## src/rtl/exc_pkg.sv

```systemverilog
// exc_pkg: shared state, cause and MOVRM index definitions for the exception controller.
package exc_pkg;
    typedef enum logic [1:0] {RUN, FLUSH, REDIRECT, HALT} state_e;
    localparam logic [2:0] CAUSE_NONE    = 3'd0;
    localparam logic [2:0] CAUSE_ITLB    = 3'd1;
    localparam logic [2:0] CAUSE_ILLEGAL = 3'd2;
    localparam logic [2:0] CAUSE_DTLB    = 3'd3;
    localparam logic [2:0] CAUSE_PRIV    = 3'd4;
    localparam logic [1:0] RM_EPC   = 2'd0;
    localparam logic [1:0] RM_CAUSE = 2'd1;
    localparam logic [1:0] RM_BADVA = 2'd2;
    localparam logic [1:0] RM_PRIV  = 2'd3;
endpackage

```

## src/rtl/exc_priority_encoder.sv

```systemverilog
// exc_priority_encoder: picks the single highest-priority writeback event.
module exc_priority_encoder
    import exc_pkg::*;
(
    input  logic       valid,
    input  logic       itlb_miss,
    input  logic       panic,
    input  logic       dtlb_miss,
    input  logic       iret,
    input  logic       tlbwrite,
    input  logic       priv,
    output logic       take_exc,
    output logic       take_iret,
    output logic       do_tlbwrite,
    output logic [2:0] cause
);
    always_comb begin
        cause = !valid ? CAUSE_NONE :
                itlb_miss ? CAUSE_ITLB :
                panic ? CAUSE_ILLEGAL :
                dtlb_miss ? CAUSE_DTLB :
                ((iret || tlbwrite) && !priv) ? CAUSE_PRIV : CAUSE_NONE;
        take_exc    = cause != CAUSE_NONE;
        take_iret   = valid && !take_exc && iret;
        do_tlbwrite = valid && !take_exc && !iret && tlbwrite;
    end
endmodule

```

## src/rtl/exception_controller.sv

```systemverilog
// exception_controller: privilege bit, rm0-rm2 and the flush/redirect sequencing
// for exception entry, IRET return and double-fault halt.
module exception_controller
    import exc_pkg::*;
#(
    parameter int               XLEN         = 32,
    parameter logic [XLEN-1:0]  HANDLER_PC   = 'h0000_2000,
    parameter int               FLUSH_CYCLES = 2
) (
    input  logic            clk,
    input  logic            rst_n,
    input  logic            wb_valid,
    input  logic [XLEN-1:0] wb_pc,
    input  logic            wb_panic,
    input  logic            wb_iret,
    input  logic            wb_tlbwrite,
    input  logic            wb_itlb_miss,
    input  logic            wb_dtlb_miss,
    input  logic [XLEN-1:0] wb_fault_va,
    input  logic [1:0]      rm_sel,
    output logic [XLEN-1:0] rm_rdata,
    output logic            priv,
    output logic            tlbwrite_en,
    output logic            flush,
    output logic            stall,
    output logic            redirect_valid,
    output logic [XLEN-1:0] redirect_pc,
    output logic            halted
);
    localparam int CW = $clog2(FLUSH_CYCLES + 1);

    state_e          state_q, state_d;
    logic [CW-1:0]   cnt_q, cnt_d;
    logic            priv_q, priv_d;
    logic [XLEN-1:0] rm0_q, rm0_d, rm1_q, rm1_d, rm2_q, rm2_d, rpc_q, rpc_d;
    logic            take_exc, take_iret, do_tlbwrite;
    logic [2:0]      cause;

    exc_priority_encoder u_enc (
        .valid      (state_q == RUN && wb_valid),
        .itlb_miss  (wb_itlb_miss),
        .panic      (wb_panic),
        .dtlb_miss  (wb_dtlb_miss),
        .iret       (wb_iret),
        .tlbwrite   (wb_tlbwrite),
        .priv       (priv_q),
        .take_exc   (take_exc),
        .take_iret  (take_iret),
        .do_tlbwrite(do_tlbwrite),
        .cause      (cause)
    );

    always_comb begin
        state_d = state_q;
        cnt_d   = cnt_q;
        priv_d  = priv_q;
        rm0_d   = rm0_q;
        rm1_d   = rm1_q;
        rm2_d   = rm2_q;
        rpc_d   = rpc_q;
        unique case (state_q)
            RUN: begin
                if (take_exc) begin
                    rm0_d  = wb_pc;
                    rm1_d  = XLEN'(cause);
                    rm2_d  = (cause == CAUSE_ITLB || cause == CAUSE_DTLB) ? wb_fault_va : '0;
                    priv_d = 1'b1;
                    rpc_d  = HANDLER_PC;
                    cnt_d  = CW'(FLUSH_CYCLES);
                    if (priv_q) state_d = HALT;
                    else        state_d = FLUSH;
                end else if (take_iret) begin
                    priv_d  = 1'b0;
                    rpc_d   = rm0_q + XLEN'(4);
                    cnt_d   = CW'(FLUSH_CYCLES);
                    state_d = FLUSH;
                end
            end
            FLUSH: begin
                if (cnt_q == CW'(1)) state_d = REDIRECT;
                else                 cnt_d = cnt_q - CW'(1);
            end
            REDIRECT: state_d = RUN;
            default:  state_d = HALT;
        endcase
    end

    always_ff @(posedge clk or negedge rst_n) begin
        if (!rst_n) begin
            state_q <= RUN;
            cnt_q   <= '0;
            priv_q  <= 1'b1;
            rm0_q   <= '0;
            rm1_q   <= '0;
            rm2_q   <= '0;
            rpc_q   <= '0;
        end else begin
            state_q <= state_d;
            cnt_q   <= cnt_d;
            priv_q  <= priv_d;
            rm0_q   <= rm0_d;
            rm1_q   <= rm1_d;
            rm2_q   <= rm2_d;
            rpc_q   <= rpc_d;
        end
    end

    assign priv           = priv_q;
    assign tlbwrite_en    = do_tlbwrite;
    assign flush          = state_q == FLUSH || state_q == HALT;
    assign stall          = state_q != RUN;
    assign redirect_valid = state_q == REDIRECT;
    assign redirect_pc    = rpc_q;
    assign halted         = state_q == HALT;
    assign rm_rdata = rm_sel == RM_EPC   ? rm0_q :
                      rm_sel == RM_CAUSE ? rm1_q :
                      rm_sel == RM_BADVA ? rm2_q : {{(XLEN-1){1'b0}}, priv_q};
endmodule

```

## config.mk

```make
export PLATFORM = ihp-sg13g2
export DESIGN_NAME = exception_controller
export DESIGN_NICKNAME = d
export VERILOG_FILES = /design/src/rtl/exc_pkg.sv /design/src/rtl/exc_priority_encoder.sv /design/src/rtl/exception_controller.sv
export SDC_FILE = /design/constraint.sdc
export NUM_CORES = 1
export LEC_CHECK = 0
export BUFFER_PORTS_ARGS = -buffer_cell sg13g2_buf_2
export CAP_MARGIN = 10
export CORE_MARGIN = 24
export CORE_UTILIZATION = 54
export CTS_CLUSTER_DIAMETER = 120
export DETAILED_ROUTE_END_ITERATION = 10
export MAX_ROUTING_LAYER = Metal4
export PLACE_DENSITY = 0.79
export SYNTH_ARGS = -nofsm -noshare
export SYNTH_HDL_FRONTEND = slang
export SYNTH_HIERARCHICAL = 1
export SYNTH_SLANG_ARGS = --single-unit
export TNS_END_PERCENT = 100
```

## constraint.sdc

```tcl
create_clock -name clk -period 1.8 [get_ports clk]
set_clock_uncertainty 0.15 [all_clocks]
set_input_delay 0.09 -clock clk [delete_from_list [all_inputs] [get_ports clk]]
set_output_delay 0.09 -clock clk [all_outputs]
set_load 0.05 [all_outputs]
```

* Word-level counts from Yosys, hierarchy flattened
Index checks and enable logic that the tools add are counted.
** Storage, ports and cells
- Bits in registers :: 104
- Output and inout port bits :: 70
- Word-level logic and storage cells :: 64
** Cells by class
- Add/subtract/negate cells :: 2
- Eq/ne operators :: 11
- Mux-type cells :: 22
- Reductions and logical operators :: 22
** Operators by type and width (number)
- 32-bit 2-to-1 mux :: 6
- 32-bit by 3-bit adder with 32-bit output, second input constant :: 1
- 3-bit 2-to-1 mux :: 5
- 2-bit 2-to-1 mux :: 7
- 2-bit by 1-bit == test with 1-bit output, second input constant :: 3
- 2-bit == test, second input constant :: 3
- 1-bit logical AND :: 6
- 2-bit case mux with 3 select lines :: 1
- 2-bit AND reduction :: 3
- 2-bit nonzero test :: 3
- 2-bit logical NOT :: 2
- 2-bit inequality test, second input constant :: 2
- 2-bit case mux with 2 select lines :: 1
- 3-bit by 1-bit == test with 1-bit output, second input constant :: 1
- 3-bit by 2-bit == test with 1-bit output, second input constant :: 1
- 1-bit logical NOT :: 3
- 1-bit logical OR :: 3
- 3-bit inequality test, second input constant :: 1
- 3-bit AND reduction :: 1
- 3-bit nonzero test :: 1
- 1-bit 2-to-1 mux :: 2
- 2-bit by 1-bit subtractor with 2-bit output, second input constant :: 1

* Logic depth before layout (Yosys ltp)
Gate-level depths: netlist of the first run.
- Depth after elaboration :: 14
- Gate-level depth with buffers :: 11

* By module
Netlist of the first run, hierarchy kept.
** Modules (own cells, without submodules)
- exception_controller :: times used 1, cells an instance 560, area each 9623.5 um^2, seq. area each 5094.8 um^2
- exc_priority_encoder :: times used 1, cells an instance 17, area each 148.8 um^2, seq. area each 0.0 um^2

* Worst setup path before layout of the first run
No wires, ideal clock.
- Kind :: register to register
- Start point :: register state_q[0]
- End point :: register rpc_q[2] (netlist: redirect_pc[2])
- Data arrival time :: 1.444 ns
- Required time :: 1.531 ns
- Setup slack :: 0.087 ns
- Stages on the path, launching flop included :: 11
- Path buffers :: 2
- Period minus slack after synthesis :: 1.713 ns
- Path through :: dfrbpq_1 nor2_1 and2_1 nand2b_2 or4_1 nor2_1 nor2_1 nand2b_1 buf_2 buf_1 a21o_1
** On the way
- Cells in the longest elaborated chain, start to end :: 9
- Elaborated cells on any way between the ends :: 10
- Those cells by class :: mux: 2; reduce/logical: 8
** Ends and longest elaborated chain
- start: declaration :: line exception_controller.sv:32 : state_e state_q, state_d;
- start signal: assignment :: line exception_controller.sv:98 : state_q <= state_d;
- 2-bit logical NOT * :: line exception_controller.sv:40 : .valid (state_q == RUN && wb_valid),
- 1-bit logical AND * :: line exception_controller.sv:40
- 3-bit 2-to-1 mux :: line exc_priority_encoder.sv:18 : cause = !valid ? CAUSE_NONE :
- 3-bit nonzero test :: line exc_priority_encoder.sv:23 : take_exc = cause != CAUSE_NONE;
- 1-bit logical NOT :: line exc_priority_encoder.sv:24 : take_iret = valid && !take_exc && iret;
- 1-bit logical AND * (2 in a row) :: line exc_priority_encoder.sv:24
- net take_iret :: line exception_controller.sv:36 : logic take_exc, take_iret, do_tlbwrite;
- 2-bit nonzero test (no source line) *
- 2-bit AND reduction (no source line) *
- end signal: assignment :: line exception_controller.sv:104 : rpc_q <= rpc_d;
- end: declaration :: line exception_controller.sv:35 : logic [XLEN-1:0] rm0_q, rm0_d, rm1_q, rm1_d, rm2_q, rm2_d, rpc_q, rpc_d;
Mark *: on every way through the listed nets, which the timed path passes. The rest lies on a longest branch.
A chain may end at the register's enable or synchronous reset.

* Worst setup path after layout of the first run
- Start point :: input wb_panic
- End point :: register rm2_q[0]
** On the way
- Cells in the longest elaborated chain, start to end :: 6
- Elaborated cells on any way between the ends :: 9
- Those cells by class :: eq/ne: 2; mux: 4; reduce/logical: 3
** Ends and longest elaborated chain
- start: declaration :: line exception_controller.sv:14 : input logic wb_panic,
- 3-bit 2-to-1 mux * :: line exc_priority_encoder.sv:20 : panic ? CAUSE_ILLEGAL :
- 3-bit 2-to-1 mux * :: line exc_priority_encoder.sv:19 : itlb_miss ? CAUSE_ITLB :
- 3-bit 2-to-1 mux * :: line exc_priority_encoder.sv:18
- net cause[0] :: line exception_controller.sv:37 : logic [2:0] cause;
- 3-bit by 1-bit == test with 1-bit output / 3-bit by 2-bit == test with 1-bit output (equally long branches) :: line exception_controller.sv:66 : rm2_d = (cause == CAUSE_ITLB || cause == CAUSE_DTLB) ? wb_fault_va : '0;
- 1-bit logical OR :: line exception_controller.sv:66
- 32-bit 2-to-1 mux :: line exception_controller.sv:66
- end signal: assignment :: line exception_controller.sv:103 : rm2_q <= rm2_d;
- end: declaration :: line exception_controller.sv:35
Marks and branches as above.

==> results.sh, run 1 <==
export IMPL_static_leakage_power_nw=381
export IMPL_timing_setup_critical_path_class="input pin to register"
export IMPL_clk_insertion_delay_late_ns=0.34
export IMPL_netSwitchingPower_mw=2.59
export IMPL_synth_warnings=4
export IMPL_viasPerCell=5.96
export IMPL_floorplan_core_area_um2=17300
export IMPL_worstPathArrival_ns=1.73
export IMPL_num_antenna_cells=0
export IMPL_floorplan_io_pins=144
export IMPL_worst_setup_path_start_kind="input pin"
export IMPL_grt_pass1_wl_um=35300
export IMPL_comb_power_share=0.293
export IMPL_slew_headroom=0.877
export IMPL_critical_path_cell_chain="dlygate4sd3_1, buf_2, inv_1, a21oi_1, dlygate4sd3_1, nor2_1, nor2b_2, buf_8, buf_1, nand2_1, o21ai_1"
export IMPL_drt_first_pass_iters=5
export IMPL_power_share_clock=0.144
export IMPL_vias_in_the_first_global_route=5113
export IMPL_period_minus_slack_ns=1.68
export IMPL_synth_area_leaders="sg13g2_dfrbpq_1, sg13g2_nand2_1, sg13g2_mux2_1"
export IMPL_ys_top_cells_by_count="sg13g2_nand2_1, sg13g2_dfrbpq_1, sg13g2_o21ai_1"
export IMPL_largest_fanout_of_any_net_on_the_critical_path=7
export IMPL_post_route_util=0.738
export IMPL_worst_setup_hold_path_clk_slew_ns=0.04
export IMPL_synth_seq_area_share=0.521
export IMPL_failed_checks="fanout limit"
export IMPL_syn_instance_count=577
export IMPL_finalNonFillerCells=842
export IMPL_port_buffers=143
export IMPL_die_h_um=183
export IMPL_yosys_cell_types_count=33
export IMPL_worstHoldPathType="input pin to register"
export IMPL_crit_path_frequent_cell="sg13g2_dlygate4sd3_1"
export IMPL_period_share=0.931
export IMPL_setup_viol=0
export IMPL_switching_part_of_the_total_power=0.299
export IMPL_die_x_extent_um=183
export IMPL_cts_sinks=104
export IMPL_critPathCapture="rm2_q[0]"
export IMPL_setup_worst_path_end_class="register"
export IMPL_area_growth_pct=30.5
export IMPL_synthFlopType="sg13g2_dfrbpq_1"
export IMPL_cts_root_buffer="sg13g2_buf_4"
export IMPL_worst_hold_path_num_cells=6
export IMPL_grt_usage=0.130
export IMPL_critical_path_reg2reg_startpoint="state_q[0]"
export IMPL_post_dp_hpwl_um=17800
export IMPL_cts_buffer_depth=2
export IMPL_place_inst=745
export IMPL_design_power_total_mw=8.67
export IMPL_totalWireLength_um=23300
export IMPL_clock_tree_from_tritoncts="built"
export IMPL_synth_area_per_inst_um2=16.9
export IMPL_reg2reg_slack_ns=0.13
export IMPL_cts_htree_levels=4
export IMPL_die_area_um2=33300
export IMPL_finalNetCount=910
export IMPL_critical_path_required_ns=1.86
export IMPL_number_of_tap_cells_added_at_floorplan=0
export IMPL_internal_power_mw=6.08
export IMPL_crit_slowest_cell="sg13g2_dlygate4sd3_1"
export IMPL_dr_total_vias=5022
export IMPL_tritoncts_num_buffers=17
export IMPL_ant_nets=0
export IMPL_seqPwrFrac=0.563
export IMPL_grt_start_max_net_pins=17
export IMPL_rows=34
export IMPL_drv_max_cap_violation_count=0
export IMPL_drv_fanout=1
export IMPL_routed_wl_metal4_um=1020
export IMPL_route_detailed_wl_per_inst_um=27.6
export IMPL_report_final_hold_viol_count=0
export IMPL_post_cts_setup_buffer_count=0
export IMPL_worstReg2RegEnd="redirect_pc[27]"
export IMPL_initial_utilization=0.566
export IMPL_remaining_drc_errors=0
export IMPL_synth_ff_latch_count=104
export IMPL_max_transition_viols_final=0
export IMPL_crit_path_max_incr_delay_ns=0.38
export IMPL_syn_num_nets=651
export IMPL_detailedRoute_firstIterationViolations=337
export IMPL_grt_antenna_before_repair=0
export IMPL_worst_slew_pin_transition_ns=0.308
export IMPL_outcome="finished with violations"
export IMPL_clock_fmax_mhz=597
export IMPL_power_density_cell_area_nw_per_um2=680
export IMPL_gp_congestion=0.665
export IMPL_netlist_area_um2=9770
export IMPL_final_layout_size_suffix_gt1_frac=0.220
export IMPL_global_route_total_overflow=0
export IMPL_synth_top_area_share=0.521
export IMPL_synth_most_common_cell="sg13g2_nand2_1"
export IMPL_irDropWorstVdd_v=0.0145
export IMPL_setup_tns_final_ns=0
export IMPL_cp_startpoint="wb_panic"
export IMPL_wl_metal3_um=10000
export IMPL_worst_r2r_cell_count=11
export IMPL_wl_metal2_um=12200
export IMPL_netlist_top_cell_by_area="sg13g2_dfrbpq_1"
critical path, delay by kind of cell:
kind                   cells  cell delay [ns]
AO/OA/AOI/OAI              2             0.15
AND/OR/NAND/NOR            3             0.37
buffers and inverters      6             1.11
stage by stage:
step / area [um^2] / hold WS [ns] / setup WS, ns
3_3_place_gp: 11100 / 0.110 / 0.228
3_5_place_dp: 11100 / 0.111 / 0.147
6_report: 12800 / 0.0514 / 0.125
4_1_cts: 12700 / 0.0399 / 0.0569
5_1_grt: 12800 / 0.0580 / -0.00367
2_1_floorplan: 9770 / 0.0370 / 0.0867
final cells by class:
type,instances,area (um^2)
inverter,19,103
fill,761,4520
timing repair buffer,291,3080
sequential,104,5090
clock buffer,17,392
clock inverter,8,43.5
multi-input combinational,403,4040
registers in the layout (all words and copies together) (netlist names):
register,count
cnt_q,2
rm0_q,32
rm2_q,32
rm1_q,3
priv,1
redirect_pc,32
state_q,2
kinds of logic (layout without fill, tap and decap cells):
group	after synthesis	in the layout	synth area share
AO/OA/AOI/OAI	106	106	0.0997
XOR/XNOR	28	28	0.0416
multiplexers	36	36	0.0691
flip-flops	104	104	0.521
buffers and inverters	70	335	0.0667
AND/OR/NAND/NOR	233	233	0.202
repair_timing:
action,4_1_cts,5_1_grt
endpoints found under the setup margin,0,44
hold buffers,72,0
gates resized for setup,0,7
endpoints found under the hold margin,76,0
placed cells by master, fill, tap and decap left out, types with 7 or more instances in the layout:
master and instances:
sg13g2_buf_2 154, sg13g2_nand2_1 133, sg13g2_dfrbpq_1 104, sg13g2_dlygate4sd3_1 72, sg13g2_o21ai_1 66, sg13g2_buf_1 61
sg13g2_a21oi_1 36, sg13g2_mux2_1 34, sg13g2_nand2b_1 33, sg13g2_inv_1 27, sg13g2_xnor2_1 21, sg13g2_buf_8 17
sg13g2_nor2_1 12, sg13g2_nor3_1 12, sg13g2_nand3_1 9, sg13g2_nand4_1 7, sg13g2_xor2_1 7
how the worst min path moves through the flow:
stage	startpoint	to	slack (ns)
floorplan	rst_n	cnt_q[0]	0.04
global placement	wb_fault_va[22]	rm2_q[22]	0.11
detailed placement	wb_fault_va[28]	rm2_q[28]	0.11
CTS	wb_iret	redirect_pc[15]	0.04
global route	wb_iret	redirect_pc[16]	0.06
finish	wb_iret	redirect_pc[15]	0.05
per-layer routing:
| layer | track usage | share of wire | vias to the layer above |
|---|---|---|---|
| Metal1 | - | - | 2513 |
| Metal5 | - | 0 | - |
| Metal4 | 0.00254 | 0.044 | 0 |
| Metal2 | 0.239 | 0.53 | 2343 |
| Metal3 | 0.144 | 0.43 | 166 |
power groups by stage:
| stage | Sequential (mW) | Clock (mW) | Combinational (mW) |
|---|---|---|---|
| 2_1_floorplan | 4.88 | 0 | 1.73 |
| 3_3_place_gp | 4.88 | 0 | 2.34 |
| 3_5_place_dp | 4.92 | 0 | 2.40 |
| 4_1_cts | 4.88 | 1.26 | 2.51 |
| 5_1_grt | 4.97 | 1.35 | 2.75 |
| 6_report | 4.88 | 1.24 | 2.54 |
(Power assumes the default switching activity.)
==> run 2, diff against run 1 <==
--- a/config.mk
+++ b/config.mk
@@ -8,11 +8,12 @@
 export BUFFER_PORTS_ARGS = -buffer_cell sg13g2_buf_2
 export CAP_MARGIN = 10
 export CORE_MARGIN = 24
-export CORE_UTILIZATION = 54
+export CORE_UTILIZATION = 55
+export CTS_BUF_LIST = sg13g2_buf_4 sg13g2_buf_8
 export CTS_CLUSTER_DIAMETER = 120
 export DETAILED_ROUTE_END_ITERATION = 10
 export MAX_ROUTING_LAYER = Metal4
-export PLACE_DENSITY = 0.79
+export PLACE_DENSITY = 0.8
 export SYNTH_ARGS = -nofsm -noshare
 export SYNTH_HDL_FRONTEND = slang
 export SYNTH_HIERARCHICAL = 1
==> run 2 against run 1 <==
Against the previous run: the flow still finishes with violations (fanout limit); clock power about the same; power decreased by 0.41%; die area decreased by 1.3%; non-clock buffer count increased by 1; first-iteration DRC count decreased by 29%; maximum frequency decreased by 1.1%; sequential cell count unchanged; via count decreased by 3.0%; critical path type unchanged; critical endpoint is now rm2_q[24].
==> results.sh, run 2 (synthesis gave the netlist of run 1 again) <==
export IMPL_outcome="finished with violations"
export IMPL_failed_checks="fanout limit"
export IMPL_gp_congestion=0.667
export IMPL_final_layout_size_suffix_gt1_frac=0.206
export IMPL_drv_max_cap_violation_count=0
export IMPL_global_route_total_overflow=0
export IMPL_grt_setup_unrepaired="false"
export IMPL_dr_total_vias=4873
export IMPL_setup_viol=0
export IMPL_grt_pass1_wl_um=35100
export IMPL_grt_usage=0.131
export IMPL_worstHoldPathType="input pin to register"
export IMPL_cts_sinks=104
export IMPL_period_share=0.941
export IMPL_worst_setup_hold_path_clk_slew_ns=0.04
export IMPL_die_x_extent_um=181
export IMPL_netSwitchingPower_mw=2.58
export IMPL_num_antenna_cells=0
export IMPL_grt_util_metal4=0.00378
export IMPL_clock_fmax_mhz=591
export IMPL_reg2reg_slack_ns=0.16
export IMPL_vias_in_the_first_global_route=5036
export IMPL_internal_power_mw=6.05
export IMPL_post_dp_hpwl_um=18000
export IMPL_power_share_clock=0.145
export IMPL_drv_fanout=1
export IMPL_critical_path_cell_chain="dlygate4sd3_1, buf_2, inv_1, a21oi_1, dlygate4sd3_1, nor2_1, nor2b_2, buf_1, nand2_1, o21ai_1"
export IMPL_final_common_cell="sg13g2_buf_2"
export IMPL_crit_path_frequent_cell="sg13g2_dlygate4sd3_1"
export IMPL_worstPathBufferInverterCount=5
export IMPL_drt_first_pass_iters=5
export IMPL_initial_utilization=0.572
export IMPL_worstPathArrival_ns=1.76
export IMPL_finalNetCount=911
export IMPL_report_final_hold_viol_count=0
export IMPL_slew_headroom=0.892
export IMPL_dpl_instance_area_um2=11100
export IMPL_use_metal2=0.248
export IMPL_max_transition_viols_final=0
export IMPL_highest_utilization_routing_layer_at_the_global_route_stage="Metal2"
export IMPL_detailedRoute_firstIterationViolations=239
export IMPL_area_growth_pct=30.1
export IMPL_worst_setup_path_start_kind="input pin"
export IMPL_die_area_um2=32900
export IMPL_post_route_design_area_um2=12700
export IMPL_largest_fanout_of_any_net_on_the_critical_path=8
export IMPL_hold_worst_slack_ns=0.0149
export IMPL_post_route_util=0.744
export IMPL_route_detailed_wl_per_inst_um=27.1
export IMPL_critical_path_top_delay_family="buffers and inverters"
export IMPL_cts_htree_levels=4
export IMPL_remaining_drc_errors=0
export IMPL_rows=34
export IMPL_cts_buffer_depth=2
export IMPL_crit_path_max_incr_delay_ns=0.38
export IMPL_critical_path_required_ns=1.87
export IMPL_ant_nets=0
export IMPL_setup_worst_path_end_class="register"
export IMPL_floorplan_io_pins=144
export IMPL_port_buffers=143
export IMPL_timing_setup_critical_path_class="input pin to register"
export IMPL_clk_insertion_delay_late_ns=0.35
export IMPL_die_h_um=181
export IMPL_setup_tns_final_ns=0
export IMPL_number_of_tap_cells_added_at_floorplan=0
export IMPL_static_leakage_power_nw=376
export IMPL_tritoncts_num_buffers=17
export IMPL_totalWireLength_um=22900
export IMPL_final_cell_mix="sg13g2_buf_2, sg13g2_nand2_1, sg13g2_dfrbpq_1, sg13g2_dlygate4sd3_1, sg13g2_buf_1"
export IMPL_globalRoutemetal3Util=0.138
export IMPL_crit_slowest_cell="sg13g2_dlygate4sd3_1"
export IMPL_worst_slew_pin_transition_ns=0.271
export IMPL_period_minus_slack_ns=1.69
export IMPL_clock_tree_from_tritoncts="built"
export IMPL_grt_antenna_before_repair=0
export IMPL_comb_power_share=0.290
export IMPL_cts_root_buffer="sg13g2_buf_4"
export IMPL_power_density_cell_area_nw_per_um2=679
export IMPL_irDropWorstVdd_v=0.00756
export IMPL_floorplan_core_area_um2=17100
export IMPL_switching_part_of_the_total_power=0.299
export IMPL_grt_start_max_net_pins=17
export IMPL_viasPerCell=5.78
export IMPL_seqPwrFrac=0.565
-- run 2: cell count changes in the layout (fill, tap and decap cells not counted), sizes merged --
cell	before	now
buf	236	237
-- run 2: cell type report --
cell class	count	area (um^2)
flip-flops and latches	104	5090
fillers	720	4370
multi-input cells	403	4030
repair buffers	292	3050
clock buffers	17	392
inverters	19	103
clock inverters	8	43.5
-- run 2: worst paths after layout --
path,from,end,cells after the start
worst max-delay path,wb_panic,rm2_q[24],10
worst min-delay path,wb_iret,priv,6
worst max register to register,state_q[0],redirect_pc[8],11
worst min register to register,redirect_pc[5],redirect_pc[5],2
max in group asynchronous,rst_n,rm0_q[2],4
min in group asynchronous,rst_n,redirect_pc[26],3
-- run 2: metrics by stage --
step           setup WS (ns)  power, mW  instances
2_1_floorplan         0.0867       6.61        577
3_3_place_gp           0.179       7.21        745
3_5_place_dp           0.112       7.30        745
4_1_cts               0.0639       8.64        842
5_1_grt              0.00384       9.03        843
6_report               0.107       8.63        843
-- run 2: timing repair --
item,CTS,global route
endpoints found under the hold margin,68,0
hold buffers,72,0
setup endpoints to repair,0,43
setup buffers,0,1
gates resized for setup,0,1
-- run 2: power by group through the flow --
stage | logic [mW] | clock network [mW] | registers, mW
finish | 2.50 | 1.25 | 4.88
global route | 2.72 | 1.35 | 4.96
CTS | 2.50 | 1.26 | 4.88
detailed placement | 2.39 | 0 | 4.91
global placement | 2.33 | 0 | 4.88
floorplan | 1.73 | 0 | 4.88
-- run 2: worst min-delay path: cells and delay by family --
family	cells	cell delay (ns)
buffers and inverters	3	0.21
AND/OR/NAND/NOR	2	0.09
AO/OA/AOI/OAI	1	0.06
-- run 2: routing by layer --
metal   wire [um]  up-vias
Metal3       9600      135
Metal4        988        0
Metal2      12300     2209
Metal1          -     2529
Metal5          0        -
==> run 3, diff against run 2 <==
--- a/config.mk
+++ b/config.mk
@@ -5,6 +5,7 @@
 export SDC_FILE = /design/constraint.sdc
 export NUM_CORES = 1
 export LEC_CHECK = 0
+export ABC_AREA = 1
 export BUFFER_PORTS_ARGS = -buffer_cell sg13g2_buf_2
 export CAP_MARGIN = 10
 export CORE_MARGIN = 24
@@ -13,7 +14,7 @@
 export CTS_CLUSTER_DIAMETER = 120
 export DETAILED_ROUTE_END_ITERATION = 10
 export MAX_ROUTING_LAYER = Metal4
-export PLACE_DENSITY = 0.8
+export PLACE_DENSITY = 0.81
 export SYNTH_ARGS = -nofsm -noshare
 export SYNTH_HDL_FRONTEND = slang
 export SYNTH_HIERARCHICAL = 1
==> run 3 against run 2 <==
Against the previous run: the flow finishes with violations (fanout limit, setup timing); sequential cell count stayed put; non-clock buffer count grew 27; synthesized cell count up 0.87%; final cell count grew 6.3%; power is 41% lower; area after synthesis shrank 7.0%; critical path type is now register to register; critical endpoint is now redirect_pc[28].
==> results.sh, run 3 <==
export IMPL_post_dp_hpwl_um=17100
export IMPL_num_antenna_cells=0
export IMPL_use_metal2=0.283
export IMPL_ant_nets=0
export IMPL_cts_root_buffer="sg13g2_buf_4"
export IMPL_internal_power_mw=4.12
export IMPL_report_final_hold_viol_count=0
export IMPL_synth_area_per_inst_um2=15.6
export IMPL_static_leakage_power_nw=316
export IMPL_setup_worst_path_end_class="register"
export IMPL_comb_power_share=0.113
export IMPL_global_route_total_overflow=0
export IMPL_floorplan_core_area_um2=16000
export IMPL_totalWireLength_um=23700
export IMPL_switching_part_of_the_total_power=0.184
export IMPL_grt_util_metal4=0.00928
export IMPL_vias_in_the_first_global_route=5300
export IMPL_netlist_area_um2=9090
export IMPL_syn_num_nets=656
export IMPL_synth_most_common_cell="sg13g2_o21ai_1"
export IMPL_critical_path_required_ns=1.87
export IMPL_period_share=1.26
export IMPL_die_area_um2=31200
export IMPL_failed_checks="fanout limit, setup timing"
export IMPL_worst_setup_path_start_kind="register"
export IMPL_place_inst=790
export IMPL_grt_usage=0.143
export IMPL_cts_buffer_depth=2
export IMPL_synth_top_area_share=0.560
export IMPL_synthFlopType="sg13g2_dfrbpq_1"
export IMPL_synth_ff_latch_count=104
export IMPL_netlist_top_cell_by_area="sg13g2_dfrbpq_1"
export IMPL_synth_warnings=4
export IMPL_netSwitchingPower_uw=929
export IMPL_route_detailed_wl_per_inst_um=26.5
export IMPL_synth_compound_area_frac=0.122
export IMPL_finalNonFillerCells=896
export IMPL_grt_setup_unrepaired="true"
export IMPL_worstPathArrival_ns=2.33
export IMPL_worstReg2RegEnd="redirect_pc[28]"
export IMPL_drv_max_cap_violation_count=0
export IMPL_setup_tns_final_ns=-3.57
export IMPL_critical_path_reg2reg_startpoint="rm0_q[3]"
export IMPL_timing_setup_critical_path_class="register to register"
export IMPL_floorplan_io_pins=144
export IMPL_clock_tree_from_tritoncts="built"
export IMPL_worst_hold_path_num_cells=7
export IMPL_initial_utilization=0.569
export IMPL_worst_slew_pin_transition_ns=0.285
export IMPL_synth_seq_area_share=0.560
export IMPL_clk_insertion_delay_late_ns=0.34
export IMPL_drt_first_pass_iters=5
export IMPL_post_route_util=0.803
export IMPL_yosys_cell_types_count=27
export IMPL_worst_min_delay_path_endpoint="rm1_q[0]"
export IMPL_final_common_cell="sg13g2_buf_2"
export IMPL_worst_r2r_cell_count=16
export IMPL_setup_viol=12
export IMPL_synth_area_leaders="sg13g2_dfrbpq_1, sg13g2_o21ai_1, sg13g2_nand2_1"
export IMPL_slew_headroom=0.886
export IMPL_grt_start_max_net_pins=17
export IMPL_port_buffers=143
export IMPL_worstHoldPathType="input pin to register"
export IMPL_drv_fanout=1
export IMPL_power_density_cell_area_nw_per_um2=393
export IMPL_tritoncts_num_buffers=17
export IMPL_viasPerCell=5.79
export IMPL_worst_setup_hold_path_clk_slew_ns=0.04
export IMPL_outcome="finished with violations"
export IMPL_globalRoutemetal3Util=0.139
export IMPL_grt_antenna_before_repair=0
export IMPL_syn_instance_count=582
export IMPL_synth_xor_area_share=0.00160
export IMPL_power_share_clock=0.247
export IMPL_design_power_total_mw=5.05
export IMPL_dr_total_vias=5186
export IMPL_hp_start="wb_valid"
export IMPL_max_transition_viols_final=0
export IMPL_seqPwrFrac=0.641
export IMPL_highest_utilization_routing_layer_at_the_global_route_stage="Metal2"
export IMPL_detailedRoute_firstIterationViolations=489
export IMPL_largest_fanout_of_any_net_on_the_critical_path=5
export IMPL_clock_fmax_mhz=442
export IMPL_die_h_um=177
export IMPL_main_combinational_cell_family_by_area_after_synthesis="simple AND/OR/NAND/NOR gates"
export IMPL_gp_congestion=0.668
export IMPL_final_worst_path_setup_slack_ns=-0.465
export IMPL_number_of_tap_cells_added_at_floorplan=0
export IMPL_reg2reg_slack_ns=-0.46
export IMPL_area_growth_pct=41.3
export IMPL_die_x_extent_um=177
export IMPL_grt_pass1_wl_um=36500
export IMPL_cts_htree_levels=4
export IMPL_final_layout_size_suffix_gt1_frac=0.267
export IMPL_remaining_drc_errors=0
export IMPL_irDropWorstVdd_v=0.0113
export IMPL_rows=33
export IMPL_period_minus_slack_ns=2.26
export IMPL_post_synth_mux_area_share=0.0321
export IMPL_cts_sinks=104
export IMPL_ys_top_cells_by_count="sg13g2_o21ai_1, sg13g2_dfrbpq_1, sg13g2_nand2_1"
export IMPL_post_synthesis_share_of_cell_area_spent_on_and_or_nand_and_nor_gates=0.205
export IMPL_finalNetCount=964
export IMPL_fill_cells=578
export IMPL_final_cell_mix="sg13g2_buf_2, sg13g2_o21ai_1, sg13g2_dfrbpq_1, sg13g2_nand2_1, sg13g2_inv_1"
==> run 3: per-layer routing <==
metal	wire, um	part of all wire
Metal5	0	0
Metal2	13200	0.56
Metal3	8910	0.38
Metal4	1620	0.068
==> run 3: worst max-delay path, cell delays in order (launching register included) <==
cell and delay (ns):
sg13g2_dfrbpq_2 0.19, sg13g2_nand2_2 0.06, sg13g2_nor3_2 0.10, sg13g2_nand4_1 0.10
sg13g2_buf_2 0.11, sg13g2_nor3_2 0.08, sg13g2_nand4_1 0.18, sg13g2_nor3_2 0.12
sg13g2_nand4_1 0.17, sg13g2_nor3_2 0.17, sg13g2_nand4_1 0.17, sg13g2_nor3_2 0.12
sg13g2_buf_8 0.11, sg13g2_nand2_2 0.07, sg13g2_nand2_1 0.07, sg13g2_nand3b_1 0.12
sg13g2_nand2_1 0.05
==> run 3: final cells by class <==
cell class	count	area (um^2)	share of cell area
Inverter	89	517	0.0403
Clock buffer	17	392	0.0305
Timing Repair Buffer	319	3460	0.270
Multi-Input combinational cell	359	3320	0.259
Clock inverter	8	43.5	0.00339
Sequential cell	104	5110	0.398
==> run 3: what timing repair did <==
| item | CTS | global route |
|---|---|---|
| hold buffers | 71 | 0 |
| setup buffers | 16 | 9 |
| endpoints found under the setup margin | 12 | 79 |
| pin swaps | 8 | 15 |
| gates resized for setup | 8 | 35 |
| endpoints found under the hold margin | 72 | 0 |
==> run 3: logic make-up (layout without fill, tap and decap cells) <==
logic type                after synthesis  in the layout
and+or+nand+nor                       223            223
AOI/OAI and AO/OA                     119            119
buffers and inverters                 119            433
DFF                                   104            104
muxes                                  16             16
xor gates and xnor gates                1              1
==> run 3: worst max path at each step <==
stage / startpoint / endpoint / slack [ns] / cells after the start
final: rm0_q[3] / redirect_pc[28] / -0.46 / 16
after global routing: rm0_q[3] / redirect_pc[28] / -0.61 / 16
after CTS: rm0_q[3] / redirect_pc[28] / -0.44 / 15
after detailed placement: rm0_q[5] / redirect_pc[31] / -0.40 / 15
after global placement: rm0_q[4] / redirect_pc[31] / -0.28 / 15
after floorplan: rm0_q[2] / redirect_pc[31] / -0.37 / 15
==> run 3: power by group through the flow <==
stage                     sequential (mW)  clock (mW)  combinational (mW)
after CTS                            3.23        1.26               0.560
after global placement               3.26           0               0.448
after floorplan                      3.25           0               0.261
after global routing                 3.24        1.35               0.613
final                                3.24        1.25               0.569
after detailed placement             3.26           0               0.461
==> run 3: per-stage QoR <==
stage	cell area, um^2	worst slack, ns	hold slack [ns]
floorplan	9120	-0.375	0.0370
global placement	11000	-0.283	0.107
detailed placement	11000	-0.404	0.110
CTS	12700	-0.442	0.0424
global route	12800	-0.609	0.0526
finish	12800	-0.465	0.0490
